File: src/rtl/popcnt_rr_sched_if.sv
// Request/result bundle for popcnt_rr_sched.
//   req_valid/req_data/req_ready : per-requester word handoff (requester k uses
//                                   req_data[k*DATA_W +: DATA_W])
//   res_valid/res_ready/res_cnt/res_id : tagged bit-count result
//   busy                         : scheduler is counting or holding a result
// master = requester/consumer side, slave = scheduler side.
interface popcnt_rr_sched_if #(
  parameter int unsigned NUM_REQ = 4,
  parameter int unsigned DATA_W  = 8,
  parameter int unsigned CNT_W   = 4,
  parameter int unsigned ID_W    = 2
);
  logic [NUM_REQ-1:0]        req_valid;
  logic [NUM_REQ*DATA_W-1:0] req_data;
  logic [NUM_REQ-1:0]        req_ready;
  logic                      res_valid;
  logic                      res_ready;
  logic [CNT_W-1:0]          res_cnt;
  logic [ID_W-1:0]           res_id;
  logic                      busy;

  modport master (
    output req_valid, req_data, res_ready,
    input  req_ready, res_valid, res_cnt, res_id, busy
  );

  modport slave (
    input  req_valid, req_data, res_ready,
    output req_ready, res_valid, res_cnt, res_id, busy
  );
endinterface

File: src/rtl/popcnt_rr_sched.sv
// Round-robin scheduler sharing one bit-count engine among NUM_REQ requesters.
// Ports:
//   clk : clock, rising edge
//   rst : synchronous active-low reset
//   bus : popcnt_rr_sched_if.slave (request handshake, result handshake, busy)
// Build option: define FAST_POP_EN to count the word combinationally on accept
// (IDLE -> DONE) instead of the serial DATA_W-cycle COUNT state.
module popcnt_rr_sched #(
  parameter int unsigned NUM_REQ = 4,
  parameter int unsigned DATA_W  = 8,
  parameter int unsigned CNT_W   = 4,
  parameter int unsigned ID_W    = 2
) (
  input logic                clk,
  input logic                rst,
  popcnt_rr_sched_if.slave   bus
);

`ifdef FAST_POP_EN
  typedef enum logic [1:0] {StIdle, StDone} state_e;
`else
  localparam int unsigned BitCntW = $clog2(DATA_W + 1);
  typedef enum logic [1:0] {StIdle, StCount, StDone} state_e;
`endif

  state_e              r_state;
  logic [ID_W-1:0]     r_ptr;
  logic [ID_W-1:0]     r_grant;
  logic                r_res_valid;
  logic [CNT_W-1:0]    r_res_cnt;
  logic [ID_W-1:0]     r_res_id;
  logic                r_busy;
`ifndef FAST_POP_EN
  logic [DATA_W-1:0]   r_shift;
  logic [CNT_W-1:0]    r_acc;
  logic [BitCntW-1:0]  r_bit_cnt;
  logic [CNT_W-1:0]    w_acc_next;
`endif

  int unsigned         w_idx;
  logic                w_found;
  logic [ID_W-1:0]     w_grant_id;
  logic [NUM_REQ-1:0]  w_grant_oh;
  logic [DATA_W-1:0]   w_word;
  logic                w_accept;
  logic [ID_W-1:0]     w_ptr_next;

`ifdef FAST_POP_EN
  function automatic logic [CNT_W-1:0] f_popcnt(input logic [DATA_W-1:0] word);
    logic [CNT_W-1:0] sum;
    sum = '0;
    for (int unsigned i = 0; i < DATA_W; i++) sum = sum + CNT_W'(word[i]);
    return sum;
  endfunction
`endif

  // First set req_valid bit at or above the pointer, wrapping.
  always_comb begin
    w_idx      = 0;
    w_found    = 1'b0;
    w_grant_id = '0;
    for (int unsigned i = 0; i < NUM_REQ; i++) begin
      w_idx = (32'(r_ptr) + i) % NUM_REQ;
      if (!w_found && bus.req_valid[w_idx]) begin
        w_found    = 1'b1;
        w_grant_id = ID_W'(w_idx);
      end
    end
  end

  // Grant only in IDLE and never while reset is asserted.
  always_comb begin
    w_grant_oh = '0;
    if (rst && (r_state == StIdle) && w_found) w_grant_oh[w_grant_id] = 1'b1;
  end

  assign w_word     = bus.req_data[32'(w_grant_id) * DATA_W +: DATA_W];
  assign w_accept   = |(bus.req_valid & w_grant_oh);
  assign w_ptr_next = (r_grant == ID_W'(NUM_REQ - 1)) ? '0 : r_grant + ID_W'(1);
`ifndef FAST_POP_EN
  assign w_acc_next = r_acc + CNT_W'(r_shift[0]);
`endif

  always_ff @(posedge clk) begin
    if (!rst) begin
      r_state     <= StIdle;
      r_ptr       <= '0;
      r_grant     <= '0;
      r_res_valid <= 1'b0;
      r_res_cnt   <= '0;
      r_res_id    <= '0;
      r_busy      <= 1'b0;
`ifndef FAST_POP_EN
      r_shift     <= '0;
      r_acc       <= '0;
      r_bit_cnt   <= '0;
`endif
    end else begin
      unique case (r_state)
        StIdle: begin
          if (w_accept) begin
            r_grant <= w_grant_id;
            r_busy  <= 1'b1;
`ifdef FAST_POP_EN
            r_res_cnt   <= f_popcnt(w_word);
            r_res_id    <= w_grant_id;
            r_res_valid <= 1'b1;
            r_state     <= StDone;
`else
            r_shift   <= w_word;
            r_acc     <= '0;
            r_bit_cnt <= '0;
            r_state   <= StCount;
`endif
          end
        end
`ifndef FAST_POP_EN
        StCount: begin
          r_acc     <= w_acc_next;
          r_shift   <= r_shift >> 1;
          r_bit_cnt <= r_bit_cnt + BitCntW'(1);
          // Last bit: publish the final sum directly so DONE shows it at once.
          if (r_bit_cnt == BitCntW'(DATA_W - 1)) begin
            r_res_cnt   <= w_acc_next;
            r_res_id    <= r_grant;
            r_res_valid <= 1'b1;
            r_state     <= StDone;
          end
        end
`endif
        StDone: begin
          if (bus.res_ready) begin
            r_res_valid <= 1'b0;
            r_busy      <= 1'b0;
            r_ptr       <= w_ptr_next;
            r_state     <= StIdle;
          end
        end
        default: r_state <= StIdle;
      endcase
    end
  end

  assign bus.req_ready = w_grant_oh;
  assign bus.res_valid = r_res_valid;
  assign bus.res_cnt   = r_res_cnt;
  assign bus.res_id    = r_res_id;
  assign bus.busy      = r_busy;

endmodule

File: src/flat_wrapper.sv
// flat-port wrapper written by rule: the top's interface ports become plain ports
module popcnt_rr_sched_flat 
#(
  parameter int unsigned NUM_REQ = 4,
  parameter int unsigned DATA_W  = 8,
  parameter int unsigned CNT_W   = 4,
  parameter int unsigned ID_W    = 2
)
  (clk, rst, bus_req_valid, bus_req_data, bus_res_ready, bus_req_ready, bus_res_valid, bus_res_cnt, bus_res_id, bus_busy);
  popcnt_rr_sched_if #(.NUM_REQ(NUM_REQ), .DATA_W(DATA_W), .CNT_W(CNT_W), .ID_W(ID_W)) bus_i ();
  input logic clk;
  input logic rst;
  input wire logic [$bits(bus_i.req_valid)-1:0] bus_req_valid;
  input wire logic [$bits(bus_i.req_data)-1:0] bus_req_data;
  input wire logic [$bits(bus_i.res_ready)-1:0] bus_res_ready;
  output wire logic [$bits(bus_i.req_ready)-1:0] bus_req_ready;
  output wire logic [$bits(bus_i.res_valid)-1:0] bus_res_valid;
  output wire logic [$bits(bus_i.res_cnt)-1:0] bus_res_cnt;
  output wire logic [$bits(bus_i.res_id)-1:0] bus_res_id;
  output wire logic [$bits(bus_i.busy)-1:0] bus_busy;
  assign bus_i.req_valid = bus_req_valid;
  assign bus_i.req_data = bus_req_data;
  assign bus_i.res_ready = bus_res_ready;
  assign bus_req_ready = bus_i.req_ready;
  assign bus_res_valid = bus_i.res_valid;
  assign bus_res_cnt = bus_i.res_cnt;
  assign bus_res_id = bus_i.res_id;
  assign bus_busy = bus_i.busy;
  popcnt_rr_sched #(.NUM_REQ(NUM_REQ), .DATA_W(DATA_W), .CNT_W(CNT_W), .ID_W(ID_W)) u_core (.clk(clk), .rst(rst), .bus(bus_i));
endmodule
File: config.mk
export PLATFORM = asap7
export DESIGN_NAME = popcnt_rr_sched_flat
export DESIGN_NICKNAME = d
export VERILOG_FILES = /design/src/rtl/popcnt_rr_sched_if.sv /design/src/rtl/popcnt_rr_sched.sv /design/src/flat_wrapper.sv
export SDC_FILE = /design/constraint.sdc
export NUM_CORES = 1
export LEC_CHECK = 0
export BUFFER_PORTS_ARGS = -buffer_cell BUFx2_ASAP7_75t_R
export CORE_MARGIN = 0.5
export CORE_UTILIZATION = 50
export CORNER = TC
export CTS_CLUSTER_DIAMETER = 50
export DETAILED_ROUTE_END_ITERATION = 10
export GPL_ROUTABILITY_DRIVEN = 0
export GPL_TIMING_DRIVEN = 0
export HOLD_SLACK_MARGIN = 8.0
export PLACE_DENSITY_LB_ADDON = 0.25
export REMOVE_ABC_BUFFERS = 1
export SYNTH_ARGS = -nofsm -noshare
export SYNTH_HDL_FRONTEND = slang
export SYNTH_SLANG_ARGS = --single-unit
File: constraint.sdc
# times in ps, capacitances in fF
create_clock -name clk -period 310 [get_ports clk]
set_clock_uncertainty 20 [all_clocks]
set_input_delay 62 -clock clk [delete_from_list [all_inputs] [get_ports clk]]
set_output_delay 62 -clock clk [all_outputs]
set_load 0.5 [all_outputs]
# Word-level counts from Yosys, hierarchy flattened
# Index checks and enable logic that the tools add are counted.
# totals
regBits,30
latchBits,0
ramBits,0
mem_bits_ro,0
inputBits,39
output_inout_bits,12
word_cells,86
memories,0
# classes
add_sub_neg,6
multipliers,0
div_mod_pow,0
n_lt_le_gt_ge,6
eq_ne,7
shift,1
n_mux,34
bitwise,1
reduce_logical,21
# op_table
op,n
$shiftx A32 B6 Y8,1
$mux W2,8
$pmux W4 S2,2
$pmux W8 S2,1
$lt A2 B3 Y1 const B,5
$mux W1,12
$reduce_and A3 Y1,3
$bmux W1 S2,4
$mux W4,2
$mux W8,1
$reduce_and A2 Y1,4
$logic_and A1 B1 Y1,6
$pmux W2 S3,1
$reduce_bool A2 Y1,3
$add A2 B1 Y2 const B,2
$add A2 B2 Y2 const B,2
$add A4 B1 Y4,1
$add A4 B1 Y4 const B,1
$and A4 B4 Y4,1
$eq A2 B2 Y1 const B,2
$eq A4 B3 Y1 const B,1
$ne A2 B1 Y1 const B,2
$pmux W1 S2,2
$reduce_or A4 Y1,1
other kinds (6),8

# Logic depth before layout (Yosys ltp)
# Gate-level depths: netlist of run 1.
# logic_depth
ltp_word,21
depth_mapped,7
mapped_depth_nobuf,5

# Least setup slack after synthesis of run 1
# Ideal clock, no wire load.
# synth_timing
path_kind,reg-to-output
from,register u_core.r_ptr[0]
to,output bus_req_ready[1]
t_arrival_ps,200.5
path_slack_ps,27.5
stages_incl_launch_ff,5
path_buffers,1
path_cell_list,DFFHQNx1 -> AOI221x1 -> BUFx4f -> OA21x2 -> AND3x1
# synth_via
elab_chain_cells,17
word_cells_on_any_way,32
# synth_rtl
item,line_no,source
from (decl),popcnt_rr_sched.sv:27,logic [ID_W-1:0] r_ptr;
from (signal assigned),popcnt_rr_sched.sv:135,r_ptr <= w_ptr_next;
branches (longest 16 deep; another with $lt A2 B3 Y1),-,
$mux W4 *,popcnt_rr_sched.sv:74,if (rst && (r_state == StIdle) && w_found) w_grant_oh[w_grant_id] = 1'b1;
to (decl),flat_wrapper.sv:16,output wire logic [$bits(bus_i.req_ready)-1:0] bus_req_ready;
# Mark *: on every way between the ends. The select of a mux whose other input is x is not followed.

# Worst setup path in the final report of run 1
# Ends and elaborated chain as after synthesis.

==> results of run 1 <==
[cells in the final DEF (no fill, tap or decap), types with 10 or more instances in the layout]
cell / synthesis / layout
INVx1: 33 / 33
BUFx2: 5 / 51
DFFHQNx1: 30 / 26
AND2x2: 10 / 10
OA21x2: 15 / 15
OA211x2: 50 / 50
AND3x1: 14 / 14
AO21x1: 17 / 17
BUFx3: 1 / 15
NOR2x1: 11 / 11
[metrics by stage]
stage               TNS [ps]  instances
detailed placement      -372        347
floorplan                  0        239
global route            -105        367
finish                 -64.5        367
global placement        -369        347
CTS                    -64.1        366
[layout make-up]
| cell class | count | share of cell area [%] |
|---|---|---|
| Clock inverter | 1 | 0.196 |
| Tap cell | 58 | 4.54 |
| Sequential cell | 30 | 23.6 |
| Inverter | 34 | 4.07 |
| Clock buffer | 7 | 2.07 |
| Timing Repair Buffer | 62 | 12.9 |
| Multi-Input combinational cell | 175 | 52.6 |
[cell usage after synthesis (2+ instances only)]
library cell	count	area [µm²]
BUFx4	2	0.204
INVx1	33	1.44
AO21x1	17	1.49
AO221x2	3	0.481
OA211x2	50	5.83
DFFHQNx1	30	8.75
AO22x1	2	0.262
NAND2x1	7	0.612
OA31x2	7	1.53
OR2x2	4	0.350
XOR2x2	3	0.481
BUFx6f	3	0.437
AND3x1	14	1.22
OR2x4	5	0.583
AND2x2	10	0.875
BUFx2	5	0.365
AOI221x1	2	0.408
OA21x2	15	1.53
AO32x1	2	0.233
OAI21x1	3	0.350
NOR2x1	11	0.962
OR3x1	7	0.612
OR4x1	2	0.204
AO221x1	5	0.729
[worst register-to-register path, stage by stage (launching register included)]
cell	delay (ps)
DFFHQNx2	79
OAI21x1	19
AO221x2	40
BUFx3	28
OA211x2	46
OA211x2	31
AO221x2	35
[sequential cells by signal, summed over array words and instances, names as in the netlist]
| signal | cells |
|---|---|
| u_core.bus.res_id | 2 |
| u_core.r_ptr | 2 |
| u_core.r_shift | 8 |
| u_core.r_state | 2 |
| u_core.bus.res_valid | 1 |
| u_core.r_grant | 2 |
| u_core.bus.res_cnt | 4 |
| u_core.r_acc | 4 |
| u_core.r_bit_cnt | 4 |
| u_core.bus.busy | 1 |
[worst paths after layout]
check	endpoint	slack, ps
worst max-delay path	bus_req_ready[1]	-17
worst max register to register	u_core.r_shift[6]	11
worst min register to register	u_core.bus.busy	48
worst min-delay path	u_core.r_state[1]	30
[kinds of logic (layout without fill, tap and decap cells)]
| kind of cell | after synthesis | count (layout) | synth area share [%] |
|---|---|---|---|
| AO/OA/AOI/OAI | 108 | 108 | 42.1 |
| XOR/XNOR | 3 | 3 | 1.54 |
| buffers and inverters | 48 | 104 | 9.63 |
| flip-flops | 30 | 30 | 27.9 |
| AND/OR/NAND/NOR | 64 | 64 | 18.8 |
[per-layer routing]
layer	up-vias	wire length, µm	GRT usage [%]
M7	-	0	0
M6	0	0	0
M5	0	18	2.47
M4	38	58	2.84
M3	164	314	20.3
M2	1399	258	24.9
M1	1042	-	-
[repair_timing]
action | in CTS | in global routing
pin swaps | 2 | 1
setup buffers | 11 | 1
endpoints found under the setup margin | 20 | 4
gates resized for setup | 9 | 0
[power breakdown]
| group | switching, mW | internal (mW) | total (mW) |
|---|---|---|---|
| clock network | 0.0414 | 0.0446 | 0.0860 |
| logic | 0.0297 | 0.0379 | 0.0676 |
| registers | 0.00418 | 0.121 | 0.125 |
==> impl_metrics.toml, run 1 <==
[run_status]
outcome = "finished with violations"
violations = "setup timing"

[synthesis]
syn_area_per_cell_um2 = 0.124
async_flop_share_pct = 0
synth_cell_types = 35
yosys_warnings = 1
synth_area_um2 = 31.3
syn_inst = 253
ys_ff_latch = 30
synthFlopType = "DFFHQNx1"
ys_seq_area_share_pct = 27.9

[worst_hold_path]
hold_depth = 4
hold_path_class = "input pin to flip-flop"
hp-start = "bus_res_ready"

[detailed_routing]
drtIter0Drc = 54
avgRoutedWirePerCell_um = 1.77
routed_wl_um = 649
drc = 0
final_antenna_net_count = 0
dr.pass1.iters = 4
viasPerCell = 7.20
routed-via-count = 2643

[global_route]
grt_pass1_vias = 2437
grt_pass1_wl_um = 1050
grt_util_all_layers_pct = 10.4
gr-total-overflow = 0
grt_max_degree = 27

[floorplanning]
die-area_um2 = 79.5
io_pins = 51
die_y_um = 8.92
die_width_um = 8.92
core_area_um2 = 61.3
initial_utilization_pct = 51.1
core.rowCount = 29

[critical_path]
critPathTopFamily = "flip-flops"
cp-start-kind = "flip-flop"
slowest_stage = "DFFHQNx2"
cp_num_cells = 5
r2r_start = "u_core.r_ptr[1]"
required_ps = 228
max_stage_delay_ps = 72
path_cells = "BUFx6f > AOI221x1 > OA21x2 > AND3x1 > BUFx3"
startpoint = "u_core.r_ptr[0]"
path_max_fanout = 4
endpoint_kind = "output pin"
critPathArrivalTime_ps = 245
crit_buf_inv = 2
critPathKind = "flip-flop to output pin"
rr_worst_depth = 6

[finish]
register_area_um2 = 8.81
layout.nets = 347
multi_input_area_um2 = 19.6
post-route-util_pct = 60.8
drive_gt1_share_pct = 57.3
n_antenna_cell = 0
nFillCells = 354
fin_area_um2 = 37.3
syn2layout_area_growth_pct = 18.9

[timing]
setup_viol = 4
fin_crit_sh_pct = 106
rsz0062_at_grt = "yes"
finalWorstSetupSlack_ps = -17.3
holdWs_ps = 30.4
fmax_mhz = 3060
worstMarginPinSlew_ps = 87.2
finalCriticalPeriod_ps = 327
hold_viol_final = 0
maxSlewHeadroom_pct = 72.8
final_max_slew_viol_count = 0

[clock_network]
cts.clk_slew.worst_paths_ps = 33
cts_buffer_depth = 2
htreeDepth = 2
numCtsBuffers = 5
cts_root_buf = "BUFx2"
cts_hold_buf = 0
cts_tree = "done"
clk_latency_ps = 51
cts_sinks = 30

[power_and_ir_drop]
peakVddDrop_mv = 2.21
cellPowerDensity_nw_per_um2 = 7480
power_leakage_nw = 34.6
power_mw = 0.278

[placement]
dp_slack_ps = -42.3
place_area_um2 = 35.2
port_buffers = 50
dp.final_hpwl_um = 437

[flow_run]
cap_violations = 0
No activity file was read; power rests on OpenSTA's default activity.
==> run 2, diff against run 1 <==
- CORE_ASPECT_RATIO: default -> 1.25
- CTS_CLUSTER_SIZE: default -> 12
==> run 2 against run 1 <==
The run still ends with setup timing unresolved. First-iteration DRC count is 24% lower. Final area up 0.20%. Clock-buffer cell count shrank 1. Non-clock buffer count rose by 3. Critical path depth stayed put. Utilization up 0.78 points. Sequential share of layout area about the same. Clock power down 32%. Die area rose by 0.12%. Routed wire length down 8.9%. Register-to-register slack got worse by 5 ps. Flip-flop and latch count stayed put. Critical path type unchanged. Largest power group unchanged.
==> impl_metrics.toml, run 2 (synthesis gave the netlist of run 1 again) <==
[critical_path]
r2r-end = "u_core.r_shift[5]"
startpoint = "u_core.r_ptr[1]"
critPathKind = "flip-flop to output pin"
path_max_fanout = 5
rr_worst_depth = 7
required_ps = 228
r2r_start = "u_core.r_ptr[1]"
cp-start-kind = "flip-flop"
endpoint_kind = "output pin"
r2r_slack_ps = 5
critPathArrivalTime_ps = 254

[power_and_ir_drop]
power_mw = 0.249
cellPowerDensity_nw_per_um2 = 6680
p_clk_share_pct = 23.4
p_comb_share_pct = 26.6
power_leakage_nw = 34.8
peakVddDrop_mv = 1.69
p_sw_mw = 0.0688
seqPwrFrac_pct = 50.0
swShare_pct = 27.6
internal_power_mw = 0.181

[finish]
drive_gt1_share_pct = 57.4
layout_commonest_cell = "BUFx2"
fin_area_um2 = 37.3
n_antenna_cell = 0
layout_common_cells = "BUFx2 (51), OA211x2 (50), INVx1 (33)"
layout.nets = 350
largest_reg_flops = 8
syn2layout_area_growth_pct = 19.1
regMostFlops = "u_core.r_shift"

[timing]
fmax_mhz = 2980
fin_crit_sh_pct = 108
finalCriticalPeriod_ps = 336
final_max_slew_viol_count = 0
worstMarginPinSlew_ps = 88.0
rsz0062_at_grt = "yes"
hold_viol_final = 0
maxSlewHeadroom_pct = 72.5
setup_viol = 4
finalWorstSetupSlack_ps = -25.6

[placement]
port_buffers = 50
place_area_um2 = 35.3
dp.final_hpwl_um = 428
dp_slack_ps = -37.5

[detailed_routing]
drc = 0
routed_wl_um = 591
viasPerCell = 6.94
drtIter0Drc = 41
avgRoutedWirePerCell_um = 1.58
dr.pass1.iters = 4
routed-via-count = 2597
wl_m3_um = 304
drt-m2-wl_um = 232
final_antenna_net_count = 0
wl_m4_um = 39

[run_status]
violations = "setup timing"
outcome = "finished with violations"

[worst_hold_path]
hold_path_end = "u_core.r_state[1]"
hold_path_class = "input pin to flip-flop"
hp-start = "bus_res_ready"
hold_depth = 4

[global_route]
grt_util_all_layers_pct = 9.20
gr-total-overflow = 0
grt_pass1_vias = 2451
grt_max_degree = 27
grt_pass1_wl_um = 989

[floorplanning]
core_area_um2 = 60.7
die_width_um = 8.08
io_pins = 51
die-area_um2 = 79.6
core.rowCount = 32
initial_utilization_pct = 51.7
die_y_um = 9.85

[clock_network]
cts_sinks = 30
numCtsBuffers = 5
cts_buffer_depth = 2
cts_tree = "done"
cts.clk_slew.worst_paths_ps = 27
cts_root_buf = "BUFx2"
clk_latency_ps = 49
htreeDepth = 2

[flow_run]
cap_violations = 0
-- run 2: critical path, stage by stage (launching register included) --
cell      delay [ps]
DFFHQNx2          75
BUFx3             28
OA211x2           35
OAI21x1           19
AND3x1            28
BUFx3             17
-- run 2: how the worst max path moves through the flow --
stage | end | slack (ps) | cells after the start
final | bus_req_ready[0] | -26 | 5
after global routing | bus_req_ready[1] | -33 | 5
after CTS | bus_req_ready[1] | -27 | 5
after detailed placement | bus_req_ready[1] | -38 | 6
after global placement | bus_req_ready[1] | -36 | 6
after floorplan | bus_req_ready[1] | 10 | 4
-- run 2: layout make-up --
class | instances | area, µm²
fill | 327 | 23.3
multi-input combinational | 175 | 19.6
sequential | 30 | 8.81
timing repair buffer | 65 | 5.07
tap | 64 | 1.87
inverter | 34 | 1.52
clock buffer | 6 | 0.481
-- run 2: stage by stage --
| step | cells | hold WS, ps | utilization [%] | setup TNS [ps] |
|---|---|---|---|---|
| floorplan | 239 | 42.9 | - | 0 |
| global placement | 353 | 48.9 | 58.3 | -320 |
| detailed placement | 353 | 48.7 | 58.3 | -340 |
| CTS | 370 | 34.1 | 61.0 | -81.4 |
| global route | 374 | 33.8 | 61.5 | -126 |
| finish | 374 | 35.5 | 61.5 | -98.9 |
-- run 2: power groups by stage --
stage | registers (mW) | logic (mW) | clock network (mW)
2_1_floorplan | 0.130 | 0.0470 | 0
3_3_place_gp | 0.131 | 0.0620 | 0
3_5_place_dp | 0.131 | 0.0625 | 0
4_1_cts | 0.125 | 0.0661 | 0.0594
5_1_grt | 0.125 | 0.0692 | 0.0625
6_report | 0.125 | 0.0663 | 0.0584
-- run 2: routing by layer --
| layer | vias to the layer above | global-route usage, % | share of wire, % |
|---|---|---|---|
| M1 | 1046 | - | - |
| M3 | 150 | 20.2 | 51 |
| M5 | 2 | 2.69 | 2.4 |
| M7 | - | 0 | 0 |
| M4 | 24 | 1.91 | 6.6 |
| M6 | 2 | 0 | 0 |
| M2 | 1373 | 19.5 | 39 |
-- run 2: repair_timing --
item                                    in CTS  in global routing
endpoints found under the setup margin      19                  4
hold buffers                                 0                  0
setup buffers                               11                  4
pin swaps                                    5                  3
resized for setup                            9                  0
